[src/rtl/chnarrow_pkg.sv]
// chnarrow_pkg: shared types and arithmetic helpers for the channel narrowing stage.
// The helpers take the output width as an argument so that one package serves
// every parameterisation of the top.
package chnarrow_pkg;

    // Per-beat conversion mode.
    typedef enum logic {
        WRAP = 1'b0,
        SAT  = 1'b1
    } mode_e;

    // Most negative value representable in a signed w-bit field.
    function automatic int out_min(input int w);
        return -(32'sd1 <<< (w - 32'sd1));
    endfunction

    // Most positive value representable in a signed w-bit field.
    function automatic int out_max(input int w);
        return (32'sd1 <<< (w - 32'sd1)) - 32'sd1;
    endfunction

    // True when v cannot be represented in a signed w-bit field.
    function automatic logic is_ovf(input int v, input int w);
        return (v < out_min(w)) || (v > out_max(w));
    endfunction

    // Narrow v to a signed w-bit value, returned sign-extended to 32 bits.
    // Saturation clamps to the representable range; wrap keeps the low w bits
    // and reinterprets them as signed (shift up, then arithmetic shift down).
    function automatic int narrow(input int v, input bit sat, input int w);
        int sh;
        int r;
        sh = 32'sd32 - w;
        if (sat) begin
            if (v > out_max(w)) begin
                r = out_max(w);
            end else if (v < out_min(w)) begin
                r = out_min(w);
            end else begin
                r = v;
            end
        end else begin
            r = (v <<< sh) >>> sh;
        end
        return r;
    endfunction

endpackage

[src/rtl/chnarrow_if.sv]
// chnarrow_if: input beat and output entry handshakes of the narrowing stage.
// The master side is the producer/consumer environment, the slave side the block.
interface chnarrow_if #(
    parameter int NCH   = 4,
    parameter int OUT_W = 8
);
    logic                      in_vld;
    logic                      in_rdy;
    int                        in_dat [0:NCH-1];
    logic                      sat;
    logic                      out_vld;
    logic                      out_rdy;
    logic [0:NCH-1][OUT_W-1:0] out_dat;

    modport master (
        output in_vld,
        output in_dat,
        output sat,
        output out_rdy,
        input  in_rdy,
        input  out_vld,
        input  out_dat
    );

    modport slave (
        input  in_vld,
        input  in_dat,
        input  sat,
        input  out_rdy,
        output in_rdy,
        output out_vld,
        output out_dat
    );
endinterface

[src/rtl/chnarrow_fifo.sv]
// chnarrow_fifo: DEPTH-entry FIFO of W-bit words with a registered head.
// Pointers wrap at DEPTH, so any depth >= 2 works. The head register always
// holds the entry the read pointer will address after the current edge, with
// a bypass of the write data when that entry is being written in the same cycle.
module chnarrow_fifo #(
    parameter  int DEPTH = 4,
    parameter  int W     = 32,
    localparam int LW    = $clog2(DEPTH + 1)
) (
    input  logic          clk,
    input  logic          rst_n,
    input  logic          push,
    input  logic [W-1:0]  wdata,
    input  logic          pop,
    output logic [W-1:0]  rdata,
    output logic          rvld,
    output logic          full,
    output logic [LW-1:0] level
);
    localparam int            PW       = $clog2(DEPTH);
    localparam logic [PW-1:0] LAST     = PW'(DEPTH - 1);
    localparam logic [LW-1:0] FULL_LVL = LW'(DEPTH);
    localparam logic [LW-1:0] ONE_LVL  = LW'(1);

    logic [W-1:0]  mem_r [0:DEPTH-1];
    logic [PW-1:0] wptr_r;
    logic [PW-1:0] rptr_r;
    logic [LW-1:0] level_r;
    logic [W-1:0]  head_r;

    logic          do_push_s;
    logic          do_pop_s;
    logic          full_s;
    logic          rvld_s;
    logic [PW-1:0] wptr_nxt_s;
    logic [PW-1:0] rptr_nxt_s;
    logic [LW-1:0] level_nxt_s;
    logic [W-1:0]  head_nxt_s;

    // Pointer increment with wrap at DEPTH-1 rather than at a power of two.
    function automatic logic [PW-1:0] ptr_inc(input logic [PW-1:0] p);
        logic [PW-1:0] r;
        if (p == LAST) begin
            r = {PW{1'b0}};
        end else begin
            r = p + PW'(1);
        end
        return r;
    endfunction

    assign full_s = (level_r == FULL_LVL);
    assign rvld_s = (level_r != {LW{1'b0}});

    // Next-state of pointers, occupancy and head; a full FIFO never accepts a
    // write, even when an entry leaves in the same cycle.
    always_comb begin
        do_push_s  = push && !full_s;
        do_pop_s   = pop && rvld_s;
        wptr_nxt_s = do_push_s ? ptr_inc(wptr_r) : wptr_r;
        rptr_nxt_s = do_pop_s  ? ptr_inc(rptr_r) : rptr_r;

        if (do_push_s && (wptr_r == rptr_nxt_s)) begin
            head_nxt_s = wdata;
        end else begin
            head_nxt_s = mem_r[rptr_nxt_s];
        end

        case ({do_push_s, do_pop_s})
            2'b10:   level_nxt_s = level_r + ONE_LVL;
            2'b01:   level_nxt_s = level_r - ONE_LVL;
            default: level_nxt_s = level_r;
        endcase
    end

    // Storage, pointers, occupancy and head register; reset discards all entries.
    always_ff @(posedge clk or negedge rst_n) begin
        if (!rst_n) begin
            for (int i = 0; i < DEPTH; i++) begin
                mem_r[i] <= {W{1'b0}};
            end
            wptr_r  <= {PW{1'b0}};
            rptr_r  <= {PW{1'b0}};
            level_r <= {LW{1'b0}};
            head_r  <= {W{1'b0}};
        end else begin
            if (do_push_s) begin
                mem_r[wptr_r] <= wdata;
            end
            wptr_r  <= wptr_nxt_s;
            rptr_r  <= rptr_nxt_s;
            level_r <= level_nxt_s;
            head_r  <= head_nxt_s;
        end
    end

    assign rdata = head_r;
    assign rvld  = rvld_s;
    assign full  = full_s;
    assign level = level_r;

endmodule

[src/rtl/chnarrow.sv]
// chnarrow: multi-channel narrowing stage. Each accepted beat of NCH signed
// 32-bit values is narrowed to OUT_W bits (wrap or saturate, chosen per beat),
// queued in a DEPTH-entry FIFO, and counted into saturating per-channel
// overflow counters at the accept edge.
module chnarrow
    import chnarrow_pkg::*;
#(
    parameter int NCH   = 4,
    parameter int OUT_W = 8,
    parameter int DEPTH = 4,
    parameter int CNT_W = 8
) (
    input  logic                          clk,
    input  logic                          rst_n,
    chnarrow_if.slave                     bus,
    input  logic                          clr,
    output logic [0:NCH-1][CNT_W-1:0]     ovf_cnt,
    output logic [$clog2(DEPTH+1)-1:0]    level
);
    localparam int               W       = NCH * OUT_W;
    localparam logic [CNT_W-1:0] CNT_MAX = {CNT_W{1'b1}};
    localparam logic [CNT_W-1:0] CNT_ONE = CNT_W'(1);

    mode_e                     mode_s;
    logic [0:NCH-1][OUT_W-1:0] conv_s;
    logic [0:NCH-1]            ovf_s;
    logic                      push_s;
    logic                      pop_s;
    logic                      full_s;
    logic                      vld_s;
    logic [W-1:0]              head_s;
    logic [0:NCH-1][CNT_W-1:0] cnt_r;

    assign mode_s = bus.sat ? SAT : WRAP;

    // Narrow every channel of the offered beat and flag out-of-range values.
    always_comb begin
        conv_s = {W{1'b0}};
        ovf_s  = {NCH{1'b0}};
        for (int i = 0; i < NCH; i++) begin
            conv_s[i] = OUT_W'(narrow(bus.in_dat[i], mode_s == SAT, OUT_W));
            ovf_s[i]  = is_ovf(bus.in_dat[i], OUT_W);
        end
    end

    // Ready depends only on the registered occupancy, never on out_rdy.
    assign push_s     = bus.in_vld && !full_s;
    assign pop_s      = bus.out_rdy && vld_s;
    assign bus.in_rdy = !full_s;

    chnarrow_fifo #(
        .DEPTH (DEPTH),
        .W     (W)
    ) u_fifo (
        .clk   (clk),
        .rst_n (rst_n),
        .push  (push_s),
        .wdata (conv_s),
        .pop   (pop_s),
        .rdata (head_s),
        .rvld  (vld_s),
        .full  (full_s),
        .level (level)
    );

    assign bus.out_vld = vld_s;
    assign bus.out_dat = head_s;

    // Per-channel overflow counters: clear wins, increments stick at all-ones.
    always_ff @(posedge clk or negedge rst_n) begin
        if (!rst_n) begin
            cnt_r <= {(NCH * CNT_W){1'b0}};
        end else begin
            for (int i = 0; i < NCH; i++) begin
                if (clr) begin
                    cnt_r[i] <= {CNT_W{1'b0}};
                end else if (push_s && ovf_s[i] && (cnt_r[i] != CNT_MAX)) begin
                    cnt_r[i] <= cnt_r[i] + CNT_ONE;
                end else begin
                    cnt_r[i] <= cnt_r[i];
                end
            end
        end
    end

    assign ovf_cnt = cnt_r;

endmodule

[src/flat_wrapper.sv]
// flat-port wrapper written by rule: the top's interface ports become plain ports
module chnarrow_flat import chnarrow_pkg::*;
#(
    parameter int NCH   = 4,
    parameter int OUT_W = 8,
    parameter int DEPTH = 4,
    parameter int CNT_W = 8
)
  (clk, rst_n, clr, ovf_cnt, level, bus_in_vld, bus_in_dat, bus_sat, bus_out_rdy, bus_in_rdy, bus_out_vld, bus_out_dat);
  chnarrow_if #(.NCH(NCH), .OUT_W(OUT_W)) bus_i ();
  input  logic clk;
  input  logic rst_n;
  input  logic clr;
  output logic [0:NCH-1][CNT_W-1:0] ovf_cnt;
  output logic [$clog2(DEPTH+1)-1:0] level;
  input wire logic [$bits(bus_i.in_vld)-1:0] bus_in_vld;
  input wire logic [$bits(bus_i.in_dat)-1:0] bus_in_dat;
  input wire logic [$bits(bus_i.sat)-1:0] bus_sat;
  input wire logic [$bits(bus_i.out_rdy)-1:0] bus_out_rdy;
  output wire logic [$bits(bus_i.in_rdy)-1:0] bus_in_rdy;
  output wire logic [$bits(bus_i.out_vld)-1:0] bus_out_vld;
  output wire logic [$bits(bus_i.out_dat)-1:0] bus_out_dat;
  assign bus_i.in_vld = bus_in_vld;
  assign bus_i.in_dat = {>>{bus_in_dat}};
  assign bus_i.sat = bus_sat;
  assign bus_i.out_rdy = bus_out_rdy;
  assign bus_in_rdy = bus_i.in_rdy;
  assign bus_out_vld = bus_i.out_vld;
  assign bus_out_dat = bus_i.out_dat;
  chnarrow #(.NCH(NCH), .OUT_W(OUT_W), .DEPTH(DEPTH), .CNT_W(CNT_W)) u_core (.clk(clk), .rst_n(rst_n), .bus(bus_i), .clr(clr), .ovf_cnt(ovf_cnt), .level(level));
endmodule
[config.mk]
export PLATFORM = ihp-sg13g2
export DESIGN_NAME = chnarrow_flat
export DESIGN_NICKNAME = d
export VERILOG_FILES = /design/src/rtl/chnarrow_pkg.sv /design/src/rtl/chnarrow_if.sv /design/src/rtl/chnarrow_fifo.sv /design/src/rtl/chnarrow.sv /design/src/flat_wrapper.sv
export SDC_FILE = /design/constraint.sdc
export NUM_CORES = 1
export LEC_CHECK = 0
export BUFFER_PORTS_ARGS = -buffer_cell sg13g2_buf_2
export CELL_PAD_IN_SITES_DETAIL_PLACEMENT = 1
export CELL_PAD_IN_SITES_GLOBAL_PLACEMENT = 1
export CORE_MARGIN = 35
export CORE_UTILIZATION = 30
export DETAILED_ROUTE_END_ITERATION = 7
export GPL_ROUTABILITY_DRIVEN = 0
export PLACE_DENSITY_LB_ADDON = 0.1
export SYNTH_ARGS = -nofsm -noshare
export SYNTH_HDL_FRONTEND = slang
export SYNTH_HIERARCHICAL = 1
export SYNTH_SLANG_ARGS = --single-unit
[constraint.sdc]
create_clock -name clk -period 3.9 [get_ports clk]
set_input_delay 0.78 -clock clk [delete_from_list [all_inputs] [get_ports clk]]
set_output_delay 0.78 -clock clk [all_outputs]
set_load 0.005 [all_outputs]
* After elaboration in Yosys (flattened, before gate mapping) *
Cells that the tools add are included.

operators by class
  add/sub/neg operators = 8
  magnitude comparators = 11
  equal/unequal tests = 10
  mux-type cells = 32
  bitwise logic cells = 2
  reductions and logical operators = 25

operator list
  kind                                                  number
  two-way mux 8 bit                                     20
  bitwise mux 128 bit                                   1
  > comparator 32 x 8 -> 1 bit (second input constant)  4
  < comparator 32 x 8 -> 1 bit (second input constant)  4
  two-way mux 32 bit                                    4
  binary-select mux 32 bit (select 2 bit)               1
  demux 32 bit (select 2 bit)                           1
  adder 8 x 1 -> 8 bit (second input constant)          4
  != test 8 bit (second input constant)                 4
  logical AND 1 bit                                     14
  nonzero test 2 bit                                    5
  == test 2 bit (second input constant)                 3
  >= comparator 3 bit (second input constant)           2
  two-way mux 2 bit                                     3
  inverter 2 -> 3 bit                                   2
  one-hot mux 3 bit (2 select lines)                    1
  adder 2 x 1 -> 2 bit (second input constant)          2
  logical OR 1 bit                                      4
  adder 3 x 1 -> 3 bit (second input constant)          1
  == test 3 bit (second input constant)                 1
  < comparator 3 x 1 -> 1 bit (second input constant)   1
  nonzero test 3 bit                                    1
  subtractor 3 x 1 -> 3 bit (second input constant)     1
  == test 2 x 1 -> 1 bit (second input constant)        1
  other kinds (3)                                       3

storage, ports and cells
  flip-flop bits (word level) = 199
  output and inout port bits = 69

* Logic depth before layout (Yosys ltp) *
  depth after elaboration = 9
  mapped depth = 14

* Cells and area by module *
Netlist, hierarchy kept.

by module, submodules not included
  module         times used  cells each  area an instance (um^2)  sequential area each (um^2)
  chnarrow_fifo  1           802         16180.8                  8181.1
  chnarrow       1           352         4675.6                   1567.6

* Worst setup path before layout *
Ideal clock, no wire load.

  kind = in2reg
  from = input bus_in_vld
  to = register u_core/u_fifo/mem_r[65] (netlist name)
  arrival time = 1848 ps
  data required time = 3777 ps
  setup slack = 1930 ps
  stages on the path = 9
  buffers on the path = 2
  cell sequence = nand2_1 -> inv_1 -> buf_1 -> inv_1 -> a21oi_2 -> nand2_1 -> nor2_2 -> buf_2 -> mux2_1

between the ends
  cells in the longest elaborated chain, start to end = 2

ends and longest elaborated chain
  item                             line                 source
  from (decl)                      flat_wrapper.sv:16   input wire logic [$bits(bus_i.in_vld)-1:0] bus_in_vld;
  logical AND 1 bit                chnarrow.sv:47       assign push_s = bus.in_vld && !full_s;
  via u_core.push_s                chnarrow.sv:27       logic push_s;
  logical AND 1 bit                chnarrow_fifo.sv:57  do_push_s = push && !full_s;
  to (signal, indexed assignment)  chnarrow_fifo.sv:79  mem_r[i] <= {W{1'b0}};
  to (signal, indexed assignment)  chnarrow_fifo.sv:87  mem_r[wptr_r] <= wdata;
  to (decl)                        chnarrow_fifo.sv:25  logic [W-1:0] mem_r [0:DEPTH-1];

The timed path passes the listed nets, and every way through them passes these cells.
A chain may end at the register's enable or synchronous reset.

* Final worst setup path *
  from = register u_core.u_fifo.level_r[1], in the netlist u_core/u_fifo/level[1]
  to = register u_core/u_fifo/mem_r[34] (netlist name)

between the ends
  cells in the longest elaborated chain, start to end = 4

ends and longest elaborated chain
  item                    line                                 source
  from (decl)             chnarrow_fifo.sv:28                  logic [LW-1:0] level_r;
  from (signal assigned)  chnarrow_fifo.sv:83                  level_r <= {LW{1'b0}};
  from (signal assigned)  chnarrow_fifo.sv:91                  level_r <= level_nxt_s;
  == test 3 bit (*)       chnarrow_fifo.sv:51                  assign full_s = (level_r == FULL_LVL);
  via u_core.full_s       chnarrow.sv:29                       logic full_s;
  logical NOT 1 bit (*)   chnarrow_fifo.sv:57, chnarrow.sv:47
  logical AND 1 bit       chnarrow.sv:47
  logical AND 1 bit (*)   chnarrow_fifo.sv:57

The timed path passes the listed nets; every way through them passes the cells marked *.

==> implementation parameters <==
Parameter                              Value

Die
  Number of top-level pins    between 200 and 250
  Die Width    about 330 µm
  Die outline height    334 µm
  Starting density of the core    30.3%
  Die area    111,000 µm²
  Number of core rows    69
  CORE AREA    approximately 70,000 µm²
  Well Taps    0

Yosys
  Synth top area cells    sg13g2_dfrbpq_1 (47%), sg13g2_mux2_1 (21%), sg13g2_nand3_1 (4.0%), sg13g2_nand4_1 (3.7%), sg13g2_and4_1 (3.1%)
  Post-Synthesis Net Count    roughly 1.3k
  Flop and latch count out of synthesis    around 200
  Synthesis warning total    5
  Mean instance size in the synthesized netlist    about 18 µm²
  Count of different cell masters after synthesis    33
  Cell area after synthesis    roughly 21,000 µm²
  Post-Syn Instances    between 1k and 1.5k
  Largest area contributor in the synthesized netlist    sg13g2_dfrbpq_1
  Portion of the post-synthesis area used by sequential elements    46.7%
  Portion of synthesized cell area occupied by the leading cell type    a little under half

Timing
  Worst Tran Pin Value    around 0.57 ns
  Hold violation count in the final report    0
  Maximum clock frequency    roughly 400 MHz
  Period utilization    62.6%
  Setup Total Neg Slack    0 ns
  Final period demand of the worst path    ~2.4 ns
  Setup repair after global routing missed its margin    no
  Worst max-slew margin expressed relative to the limit    77.2%
  Total setup violations reported at the end of the flow    0
  Max-slew violation count    0
  Skew final    approximately 0.0067 ns
  Pins over their fanout limit    1

GRT
  Vias in the first global route    roughly 11k
  GRT overflow    0
  Number of antenna violations at the first check in global routing    0
  Global-route usage over all layers    roughly 6.5%
  Largest net degree at the start of global routing    17
  First-pass GRT wire length    around 82,000 µm

Status
  Violated checks    fanout limit
  Outcome    complete, but fails checks

Power
  Gate power share    33.0%
  Switching power share of the total    around a quarter
  Relative contribution of sequential cells to total power    46.9%
  Design internal power    around 7 mW
  Total power after layout    just over 9 mW
  Net switching power of the design    2.48 mW
  Max rail drop VDD    between 5 and 6 mV
  Leak pwr    approximately 2800 nW
  Clock network power share    20.1%
  Power density over cell area    382 nW/µm²

Drt
  Drc violations    0
  Count of nets left with antenna violations after detail routing    0
  Drt initial violations    330
  Via count    9,592
  Routed len/inst    38.5 µm
  DR pass1 iterations    4
  Average via count per standard cell    roughly 6.6
  Wirelength, routed    roughly 56,000 µm

Worst setup path
  CP arrival    about 2.7 ns
  Critical path startpoint category    flop
  Register-to-register path setup slack    around 1.5 ns
  Critical-path maximum fanout    8
  Worst reg2reg path endpoint    u_core/u_fifo/mem_r[34]
  Required @ worst endpoint    4.16 ns
  Reg2Reg Launch Point    u_core/u_fifo/level[1]
  Cells on worst reg2reg path    11
  Crit Path Category    reg2reg
  Slowest Stage Delay on Critical Path    between 0.5 and 0.6 ns
  Cell repeated most along the worst path    sg13g2_inv_1
  CP max stage cell    sg13g2_nand3b_1
  Cell-by-cell trace of the critical path    nor2_1, and2_1, inv_1, nand2_1, inv_1, inv_1, a21oi_2, nand3b_1, buf_4, buf_1, mux2_1
  Endpoint class of the critical path    flop

Clock tree
  Htree depth    5
  Clock sink count    199
  Clock insertion delay at the later pin of the skew report    approximately 0.38 ns
  TritonCTS clock tree    done
  Post-cts gate resize count    0
  Root cell of the clock tree    sg13g2_buf_8
  Buffer depth of the longest clock path    3
  Post-CTS setup-driven buffer insertion count    0
  Inserted Clock Buffers    49
  Post-cts hold buffer count    0
  Clock transition time at the flip-flop clock pins of the worst setup and hold paths    ~0.030 ns

Layout
  P&R area growth vs syn    17.1%
  Layout Nets    approximately 1.6k
  Most common cell after layout, fill and taps aside    sg13g2_mux2_1
  Util after Layout    a little over a third
  Combined area of the multi-input logic cells    ~9900 µm²
  Commonest non-fill, non-tap cells in the layout    sg13g2_mux2_1 (245), sg13g2_buf_2 (205), sg13g2_dfrbpq_1 (199), sg13g2_buf_1 (143), sg13g2_nand3_1 (93)
  Fraction of final layout cells with drive strength greater than 1    18.0%
  FILL cells    between 4k and 5k
  Sequential cell area    around 10000 µm²
  Antenna cells    0

Min path
  Launch point of the worst hold path    u_core/u_fifo/mem_r[6]
  Class of the tightest hold or removal check    reg2reg
  Capture endpoint of the worst hold path    u_core/u_fifo/mem_r[6]
  Hold Path Cell Cnt    1

Placement
  Half-perimeter wire length after detailed placement    roughly 45,000 µm
  Number of buffers inserted by port buffering    just over 200

Job
  Number of max-cap violations    0
-- routing by layer --
| metal | global-route usage [%] | wire length, µm | vias up |
|---|---|---|---|
| Metal3 | 12.0 | 28600 | 54 |
| Metal5 | 0 | 0 | - |
| Metal2 | 14.0 | 27200 | 4594 |
| Metal1 | - | - | 4944 |
| Metal4 | 0.0449 | 393 | 0 |
-- critical path: cells and delay by family, from the launching register on --
family	cells	cell delay, ns
simple gates	4	0.93
buf+inv	5	0.79
flops	1	0.26
mux	1	0.17
compound gates	1	0.16
-- flip-flops by register name, summed over array words and instances, names as in the netlist --
signal and cells:
u_core/u_fifo/rdata 32, u_core/ovf_cnt 32, u_core/u_fifo/rptr_r 2, u_core/u_fifo/mem_r 128, u_core/u_fifo/level 3, u_core/u_fifo/wptr_r 2
-- worst max path at each step --
stage / start / to
global placement: bus_in_vld / u_core/u_fifo/mem_r[13]
detailed placement: bus_in_vld / u_core/u_fifo/mem_r[12]
finish: u_core/u_fifo/level[1] / u_core/u_fifo/mem_r[34]
global route: u_core/u_fifo/level[1] / u_core/u_fifo/mem_r[14]
floorplan: bus_in_vld / u_core/u_fifo/mem_r[65]
CTS: u_core/u_fifo/level[1] / u_core/u_fifo/mem_r[13]
-- layout make-up --
class | count | share of cell area (%)
timing repair buffer | 349 | 11.9
multi-input combinational | 808 | 40.7
clock buffer | 49 | 6.16
inverter | 51 | 1.14
sequential | 199 | 39.9
clock inverter | 7 | 0.156
-- power by group through the flow --
stage	Combinational [mW]	Sequential (mW)	Clock (mW)
after CTS	3.13	4.39	1.91
after detailed placement	3.11	4.40	0
final	3.08	4.38	1.88
after global placement	3.07	4.41	0
after floorplan	2.30	4.25	0
after global routing	3.40	4.45	1.98
-- logic make-up (layout without fill, tap and decap cells) --
logic type,count (synthesis),in the layout,share of synthesized area (%)
mux,245,245,21.3
buf+inv,147,456,5.56
simple gates,427,427,20.0
xor+xnor,6,6,0.418
compound gates,130,130,5.94
flops,199,199,46.7
-- per-stage QoR --
stage / hold WS [ns] / cell area [µm²] / setup slack (ns) / instances
3_3_place_gp: 0.309 / 22900 / 1.05 / 1407
2_1_floorplan: 0.299 / 20900 / 1.93 / 1154
3_5_place_dp: 0.309 / 22900 / 1.02 / 1407
4_1_cts: 0.320 / 24400 / 1.37 / 1463
6_report: 0.317 / 24400 / 1.46 / 1463
5_1_grt: 0.323 / 24400 / 1.13 / 1463
-- cells in the mapped netlist --
| cell | n |
|---|---|
| sg13g2_nor4_1 | 27 |
| sg13g2_nor2_1 | 30 |
| sg13g2_o21ai_1 | 66 |
| sg13g2_nand3b_1 | 1 |
| sg13g2_inv_2 | 1 |
| sg13g2_nand2_1 | 74 |
| sg13g2_nor2b_1 | 22 |
| sg13g2_xor2_1 | 1 |
| sg13g2_buf_2 | 25 |
| sg13g2_nand3_1 | 93 |
| sg13g2_xnor2_1 | 5 |
| sg13g2_and3_2 | 1 |
| sg13g2_nor2_2 | 1 |
| sg13g2_a21oi_2 | 2 |
| sg13g2_buf_4 | 10 |
| sg13g2_a21o_1 | 5 |
| sg13g2_mux2_1 | 245 |
| sg13g2_nor3_2 | 1 |
| sg13g2_and4_1 | 44 |
| sg13g2_a21oi_1 | 50 |
| sg13g2_and3_1 | 7 |
| sg13g2_nand4_1 | 71 |
| sg13g2_and2_1 | 9 |
| sg13g2_nor4_2 | 2 |
| sg13g2_buf_1 | 57 |
| sg13g2_nor3_1 | 10 |
| sg13g2_buf_8 | 4 |
| sg13g2_inv_1 | 50 |
| sg13g2_dfrbpq_1 | 199 |
| sg13g2_and4_2 | 1 |
| sg13g2_a221oi_1 | 5 |
| sg13g2_nand2b_1 | 33 |
| sg13g2_a22oi_1 | 2 |
(Power assumes the default switching activity.)
